## src/rtl/mem_read_streamer.sv

```systemverilog
// Read-side address generator and stream source for one RAM read port.
// Issues sequential word reads, absorbs the 1-cycle RAM latency, and emits a valid/ready stream.
module mem_read_streamer #(
  parameter int DATA_W = 32,
  parameter int ADDR_W = 10,
  parameter int LEN_W  = 10
) (
  input  logic              i_clk,
  input  logic              i_rst,
  input  logic              i_run,
  input  logic [ADDR_W-1:0] i_start_addr,
  input  logic [LEN_W-1:0]  i_length,
  output logic              o_busy,
  output logic              o_done,
  output logic              o_mem_en,
  output logic [ADDR_W-1:0] o_mem_addr,
  input  logic [DATA_W-1:0] i_mem_rdata,
  output logic              o_m_valid,
  output logic [DATA_W-1:0] o_m_data,
  output logic              o_m_last,
  input  logic              i_m_ready,
  output logic [1:0]        o_state
);

  localparam int BYTES = DATA_W / 8;
  localparam logic [ADDR_W-1:0] ADDR_STEP  = ADDR_W'(BYTES);
  localparam logic [ADDR_W-1:0] ALIGN_MASK = ~ADDR_W'(BYTES - 1);

  typedef enum logic [1:0] {
    S_IDLE  = 2'd0,
    S_RUN   = 2'd1,
    S_DRAIN = 2'd2,
    S_DONE  = 2'd3
  } state_t;

  state_t             r_state;
  logic [ADDR_W-1:0]  r_addr;
  logic [LEN_W-1:0]   r_issue_left;
  logic               r_inflight;
  logic               r_inflight_last;

  logic [DATA_W-1:0]  r_fifo_data [2];
  logic               r_fifo_last [2];
  logic               r_wr_ptr;
  logic               r_rd_ptr;
  logic [1:0]         r_count;

  logic [2:0]         w_outstanding;
  logic               w_mem_en;
  logic               w_issue_last;
  logic               w_head_fifo;
  logic               w_m_valid;
  logic [DATA_W-1:0]  w_m_data;
  logic               w_m_last;
  logic               w_pop;
  logic               w_pop_fifo;
  logic               w_push;

  // Credit: words buffered plus the read still in the RAM pipe never exceed two.
  assign w_outstanding = {1'b0, r_count} + {2'b00, r_inflight};
  assign w_mem_en      = (r_state == S_RUN) && (w_outstanding < 3'd2);
  assign w_issue_last  = w_mem_en && (r_issue_left == LEN_W'(1));

  // Stream: a beat transfers on any cycle with o_m_valid && i_m_ready; while stalled,
  // o_m_data/o_m_last hold. An empty FIFO forwards the returning RAM word directly.
  assign w_head_fifo = (r_count != 2'd0);
  assign w_m_valid   = w_head_fifo || r_inflight;

  always_comb begin
    w_m_data = '0;
    w_m_last = 1'b0;
    if (w_head_fifo) begin
      w_m_data = r_fifo_data[r_rd_ptr];
      w_m_last = r_fifo_last[r_rd_ptr];
    end else if (r_inflight) begin
      w_m_data = i_mem_rdata;
      w_m_last = r_inflight_last;
    end
  end

  assign w_pop      = w_m_valid && i_m_ready;
  assign w_pop_fifo = w_pop && w_head_fifo;
  assign w_push     = r_inflight && !(w_pop && !w_head_fifo);

  always_ff @(posedge i_clk) begin
    if (i_rst) begin
      r_state         <= S_IDLE;
      r_addr          <= '0;
      r_issue_left    <= '0;
      r_inflight      <= 1'b0;
      r_inflight_last <= 1'b0;
    end else begin
      r_inflight      <= w_mem_en;
      r_inflight_last <= w_issue_last;
      unique case (r_state)
        S_IDLE: begin
          if (i_run) begin
            if (i_length == '0) begin
              r_state <= S_DONE;
            end else begin
              r_state      <= S_RUN;
              r_addr       <= i_start_addr & ALIGN_MASK;
              r_issue_left <= i_length;
            end
          end
        end
        S_RUN: begin
          if (w_mem_en) begin
            r_addr       <= r_addr + ADDR_STEP;
            r_issue_left <= r_issue_left - LEN_W'(1);
            if (w_issue_last) begin
              r_state <= S_DRAIN;
            end
          end
        end
        S_DRAIN: begin
          if (w_pop && w_m_last) begin
            r_state <= S_DONE;
          end
        end
        S_DONE: begin
          r_state <= S_IDLE;
        end
        default: r_state <= S_IDLE;
      endcase
    end
  end

  always_ff @(posedge i_clk) begin
    if (i_rst) begin
      for (int i = 0; i < 2; i++) begin
        r_fifo_data[i] <= '0;
        r_fifo_last[i] <= 1'b0;
      end
      r_wr_ptr <= 1'b0;
      r_rd_ptr <= 1'b0;
      r_count  <= 2'd0;
    end else begin
      if (w_push) begin
        r_fifo_data[r_wr_ptr] <= i_mem_rdata;
        r_fifo_last[r_wr_ptr] <= r_inflight_last;
        r_wr_ptr              <= ~r_wr_ptr;
      end
      if (w_pop_fifo) begin
        r_rd_ptr <= ~r_rd_ptr;
      end
      unique case ({w_push, w_pop_fifo})
        2'b10:   r_count <= r_count + 2'd1;
        2'b01:   r_count <= r_count - 2'd1;
        default: r_count <= r_count;
      endcase
    end
  end

  assign o_busy     = (r_state == S_RUN) || (r_state == S_DRAIN);
  assign o_done     = (r_state == S_DONE);
  assign o_mem_en   = w_mem_en;
  assign o_mem_addr = r_addr;
  assign o_m_valid  = w_m_valid;
  assign o_m_data   = w_m_data;
  assign o_m_last   = w_m_last;
  assign o_state    = r_state;

endmodule

```

## config.mk

```make
export PLATFORM = ihp-sg13g2
export DESIGN_NAME = mem_read_streamer
export DESIGN_NICKNAME = d
export VERILOG_FILES = /design/src/rtl/mem_read_streamer.sv
export SDC_FILE = /design/constraint.sdc
export NUM_CORES = 1
export LEC_CHECK = 0
export CORE_ASPECT_RATIO = 0.75
export CORE_MARGIN = 25
export CORE_UTILIZATION = 30
export CTS_BUF_LIST = sg13g2_buf_16
export CTS_CLUSTER_DIAMETER = 50
export DETAILED_ROUTE_END_ITERATION = 10
export DONT_BUFFER_PORTS = 1
export HOLD_SLACK_MARGIN = 0.12
export PLACE_DENSITY = 0.52
export SYNTH_ARGS = -nofsm -noshare
export SYNTH_HDL_FRONTEND = slang
export SYNTH_SLANG_ARGS = --single-unit
```

## constraint.sdc

```tcl
create_clock -name i_clk -period 4.3 [get_ports i_clk]
set_clock_uncertainty 0.2 [all_clocks]
set_input_delay 1.29 -clock i_clk [delete_from_list [all_inputs] [get_ports i_clk]]
set_output_delay 1.29 -clock i_clk [all_outputs]
set_load 0.02 [all_outputs]
```

## Word-level counts from Yosys, hierarchy flattened

Memory sizes are Yosys's and may differ from the RTL's. A register that Yosys moved wholly into a read port is not among the register bits.
Cells that the tools add are included.
Widths: inputs -> output; s select.

- Register bits: 28
- Bits in latches: 0
- Memory bits (writable): 66
- Memory bits (read-only): 0
- Bits of input ports: 56
- Output and inout port bits: 49
- Logic and storage cells: 83
- Memories: 2

Memory list:

| name | depth | bits a word | read ports | clocked after memory_dff | write ports | RTL line | text |
|---|---|---|---|---|---|---|---|
| r_fifo_data | 2 | 32 | 1 | 1 | 2 | 42 | `logic [DATA_W-1:0] r_fifo_data [2];` |
| r_fifo_last | 2 | 1 | 1 | 1 | 2 | 43 | `logic r_fifo_last [2];` |

- Add/sub/neg operators: 5
- Multiply operators: 0
- Divide/modulo/power cells: 0
- Magnitude comparators: 1
- Equality and inequality tests: 11
- Shift-type cells: 0
- Muxes and demuxes: 34
- Bitwise gates (word level): 2
- Reductions and logical operators: 20

Operator list:

| operator | count |
|---|---|
| $mux 32 | 3 |
| $mux 10 | 6 |
| $pmux 10 s2 | 2 |
| $reduce_or 32->1 | 1 |
| $mux 1 | 16 |
| $add 10x3->10 const B | 1 |
| $eq 10x1->1 const B | 1 |
| $logic_not 10->1 | 1 |
| $mux 2 | 5 |
| $ne 2x2->1 const B | 5 |
| $sub 10x1->10 const B | 1 |
| $pmux 2 s4 | 1 |
| $reduce_and 4->1 | 2 |
| $logic_and 1x1->1 | 7 |
| $eq 2x2->1 const B | 3 |
| $reduce_bool 2->1 | 3 |
| $eq 2x1->1 const B | 2 |
| $pmux 2 s2 | 1 |
| $add 2x1->3 | 1 |
| $lt 3x2->1 const B | 1 |
| $add 2x1->2 const B | 1 |
| $logic_not 1->1 | 2 |
| $logic_not 2->1 | 1 |
| $logic_or 1x1->1 | 2 |
| 3 further kinds | 4 |

## Depth between registers and ports, before layout

- Word-level depth: 11
- Mapped depth: 9
- Mapped depth without buffers: 5

## Least setup slack after synthesis

OpenSTA, ideal clock, no wires.

- Path kind: in2out
- Start point: in i_mem_rdata[10]
- End point: out o_m_data[10]
- Arrival time: 1.456 ns
- Data required time: 2.810 ns
- Slack: 1.354 ns
- Stages on the path: 2
- Buffers on the path: 0
- Path through: nand3_1 -> o21ai_1

- Longest elaborated chain between the ends: 2

RTL lines:

| element | RTL line | text |
|---|---|---|
| start, declared | 17 | `input logic [DATA_W-1:0] i_mem_rdata,` |
| $mux 32 | 75 | `end else if (r_inflight) begin` |
| $mux 32 | 72 | `if (w_head_fifo) begin` |
| end, declared | 19 | `output logic [DATA_W-1:0] o_m_data,` |

Every way passes these cells.

## Final worst setup path

- Start point: reg r_count[0]
- End point: out o_m_data[23]

- Longest elaborated chain between the ends: 2

RTL lines:

| element | RTL line | text |
|---|---|---|
| start, declared | 46 | `logic [1:0] r_count;` |
| start signal, assigned | 148 | `2'b10: r_count <= r_count + 2'd1;` |
| start signal, assigned | 149 | `2'b01: r_count <= r_count - 2'd1;` |
| start signal, assigned | 150 | `default: r_count <= r_count;` |
| $reduce_bool 2->1 | 66 | `assign w_head_fifo = (r_count != 2'd0);` |
| $mux 32 | 72 |  |

Every way passes these cells.

==> out/results.txt <==
Post-synthesis register bit count: 93
Dominant register cell in the synthesized netlist: sg13g2_dfrbpq_1
Post-route antenna net violation count: 0
Number of antenna diodes: 0
Largest area contributor in the synthesized netlist: sg13g2_dfrbpq_1
WP data arrival: 1.51 ns
Worst VDD drop: 2800 uV
Buffer levels on the longest clock path: 2
Initial antenna violation count: 0
Routed wirelength normalized by instance count: 28.2 um
Switching component of the power: 425 uW
Total CTS buffers: 17
Fraction of final layout cells sized beyond drive strength 1: 3.27%
Max-cap check violation count: 0
FP Rows: 40
Worst relative slew slack: 84.4%
Commonest cells in the netlist: 93 x sg13g2_dfrbpq_1, 70 x sg13g2_nor2b_1, 61 x sg13g2_o21ai_1
Most Crowded Layer GR: Metal2
Pins over their fanout limit: 1
Gpl congestion: 0.503
Switching Fraction: 18.6%
Number of tap cells inserted: 0
Slew at the pin with the worst max-slew slack: 0.390 ns
First-pass GRT wire length: 30400 um
Most repeated library cell on the critical path: sg13g2_buf_1
Period utilization: 69.7%
Leakage power of the design: 1290 nW
Endpoint kind of the worst setup timing path: output port
Count of cell types in the netlist: 35
Number of optimization iterations in the first detailed-route pass: 4
Share of synthesized area occupied by flip-flops and latches: 48.5%
Status: finished with violations
Buffer type at the clock tree root: sg13g2_buf_16
Tmin final: 3.00 ns
Final routed wirelength across all metal layers: 19800 um
Biggest fanout along the worst timing path: 8
Dpl hpwl: 15000 um
Count of nets after finishing: 759
Fmax achieved: 0.334 GHz
Worst hold slack after final layout: 0.111 ns
Startpoint type of the worst setup path: register
Design Power: 2.29 mW
Final setup viols: 0
Final hold viol count: 0
Combinational share of power: 8.3%
Data required time of the critical path: 2.81 ns
Number of post-CTS setup repair buffers: 0
Initial core utilization: 30.5%
Instance count of the mapped netlist: 584
Number of gates resized after cts: 0
Grt total ovfl: 0
Largest cells by area after synthesis: sg13g2_dfrbpq_1 49%, sg13g2_nor2b_1 6.8%, sg13g2_mux2_1 6.4%, sg13g2_o21ai_1 5.9%, sg13g2_a21oi_1 5.1%
Max-slew violation total from the final report: 0
Post-Route Utilization: 35.1%
Routed via count: 4125
Accumulated negative setup slack: 0 ns
Worst min path class: register to register
Violated checks: fanout limit
Most common cell in the synthesized netlist: sg13g2_dfrbpq_1
Routed vias/inst: 5.86
Number of global-route vias before repair: 4302
Filler cell count in the final layout: 2034
Clock insertion delay at the later pin of the skew report: 0.21 ns
Largest net degree at the start of global routing: 62
Cell area after layout: 10800 um^2
Horizontal die dimension: 254 um
Pwr/cell area: 212 nW/um^2
Mean area per synthesized cell: 16.1 um^2
GRT Util Overall: 5.17%
Number of warnings issued by yosys: 1
Vertical die dimension: 203 um
Cell chain of the critical path: nor2_1 > buf_1 > buf_1 > nand3_1 > o21ai_1
CTS H-tree lvls: 4
Total die area: 51700 um^2
Portion of synthesized cell area occupied by the leading cell type: 48.5%
RSZ-0062 raised after global routing: no
Clock network fraction of total power: 36.7%
Total DRC errors in the routed layout: 0
Metal4 layer usage reported by global route: 0%
Delay of the slowest cell on the worst path: 0.34 ns
Slowest cell on crit path: sg13g2_nor2_1
Core Area: 30800 um^2
Number of buffers inserted by port buffering: 0
Metal2 usage in global routing: 12.6%
Number of top-level pins: 105
Internal cell power: 1.86 mW
Synthesized cell area: 9390 um^2
Category of the critical setup timing path: register to output port
CTS clock-pin slew for the worst setup and hold paths: 0.02 ns
Metal3 Usage GRT: 8.45%
Layout overhead on the synthesized area: 15.1%
Sequential Power Share: 55.0%
Standard cell area after detailed placement: 9810 um^2
Number of sinks on the clock net: 93
TritonCTS clock tree: done
DR iter-0 viols: 145
-- placed cells by master (no fill, tap or decap) --
master and n:
sg13g2_dfrbpq_1 93, sg13g2_dlygate4sd3_1 13, sg13g2_nor2b_1 70, sg13g2_a22oi_1 35, sg13g2_nand2_1 18, sg13g2_buf_16 17, sg13g2_inv_1 53, sg13g2_nor2_1 20
sg13g2_mux2_1 33, sg13g2_nand3b_1 2, sg13g2_nand2b_1 6, sg13g2_tielo 2, sg13g2_and2_1 3, sg13g2_and4_1 2, sg13g2_buf_1 48, sg13g2_xor2_1 1
sg13g2_a21o_2 1, sg13g2_nand3_1 42, sg13g2_nand2_2 2, sg13g2_or2_1 1, sg13g2_nor4_2 1, sg13g2_or4_1 1, sg13g2_o21ai_1 61, sg13g2_nor3_1 8
sg13g2_nand4_1 1, sg13g2_a21oi_1 53, sg13g2_a221oi_1 8, sg13g2_tiehi 93, sg13g2_xnor2_1 2, sg13g2_nor4_1 5, sg13g2_a21oi_2 2, sg13g2_and3_1 3
sg13g2_a21o_1 4
-- path summary, 6_finish.rpt --
check | startpoint | cells after the start | to | slack (ns)
hold reg to reg | r_issue_left[5]$_SDFFE_PP0P_ | 2 | r_issue_left[5]$_SDFFE_PP0P_ | 0.11
setup / recovery | r_count[0]$_SDFFE_PP0P_ | 5 | o_m_data[23] | 1.30
setup reg to reg | r_count[0]$_SDFFE_PP0P_ | 7 | r_fifo_data[1][16]$_SDFFCE_PN0P_ | 2.14
hold / removal | r_issue_left[5]$_SDFFE_PP0P_ | 2 | r_issue_left[5]$_SDFFE_PP0P_ | 0.11
-- timing repair --
item                                    4_1_cts  5_1_grt
endpoints found under the setup margin        0        0
hold buffers                                 13        0
endpoints found under the hold margin        12        0
-- flip-flops by register name (all words and copies together) (netlist names), named ones only --
name and flops:
r_fifo_data 64, r_issue_left 10, o_mem_addr 8, o_state 2, r_count 2, r_fifo_last 2, r_inflight 1, r_inflight_last 1
r_rd_ptr 1, r_wr_ptr 1
-- stage by stage --
step | setup WS, ns | instances
2_1_floorplan | 1.35 | 677
3_5_place_dp | 1.30 | 671
3_3_place_gp | 1.31 | 671
4_1_cts | 1.24 | 704
5_1_grt | 1.10 | 704
6_report | 1.30 | 704
-- power groups by stage --
stage	Combinational [mW]	Sequential [mW]	Clock, mW
2_1_floorplan	0.174	1.26	0
3_3_place_gp	0.183	1.27	0
3_5_place_dp	0.186	1.27	0
4_1_cts	0.191	1.26	0.867
5_1_grt	0.214	1.26	0.906
6_report	0.190	1.26	0.841
-- final cells by class --
| type | instances | area (um^2) | area share [%] |
|---|---|---|---|
| tie | 95 | 689 | 6.38 |
| clock buffer | 17 | 771 | 7.14 |
| inverter | 50 | 272 | 2.52 |
| multi-input combinational | 385 | 3940 | 36.5 |
| clock inverter | 3 | 16.3 | 0.151 |
| sequential | 93 | 4560 | 42.2 |
| timing repair buffer | 61 | 561 | 5.19 |
-- worst max-delay path, delay by kind of cell (launching register included) --
family | cells | cell delay, ns
AND/OR/NAND/NOR | 2 | 0.46
AO/OA/AOI/OAI | 1 | 0.14
buffers and inverters | 2 | 0.47
flip-flops | 1 | 0.23
-- kinds of logic (layout without fill, tap and decap cells) --
| family | Yosys count | in the layout | share of synthesized area (%) |
|---|---|---|---|
| AOI/OAI and AO/OA | 164 | 164 | 17.3 |
| xor gates and xnor gates | 3 | 3 | 0.464 |
| buffers and inverters | 104 | 131 | 9.34 |
| DFF | 93 | 93 | 48.5 |
| muxes | 33 | 33 | 6.38 |
| other | 2 | 95 | 0.155 |
| and+or+nand+nor | 185 | 185 | 17.8 |
-- metal layers --
metal / wire [um] / vias up
Metal1: - / 2220
Metal4: 163 / 2
Metal3: 8640 / 48
Metal2: 11000 / 1855
Metal5: 14 / -
No activity file was read; power rests on OpenSTA's default activity.
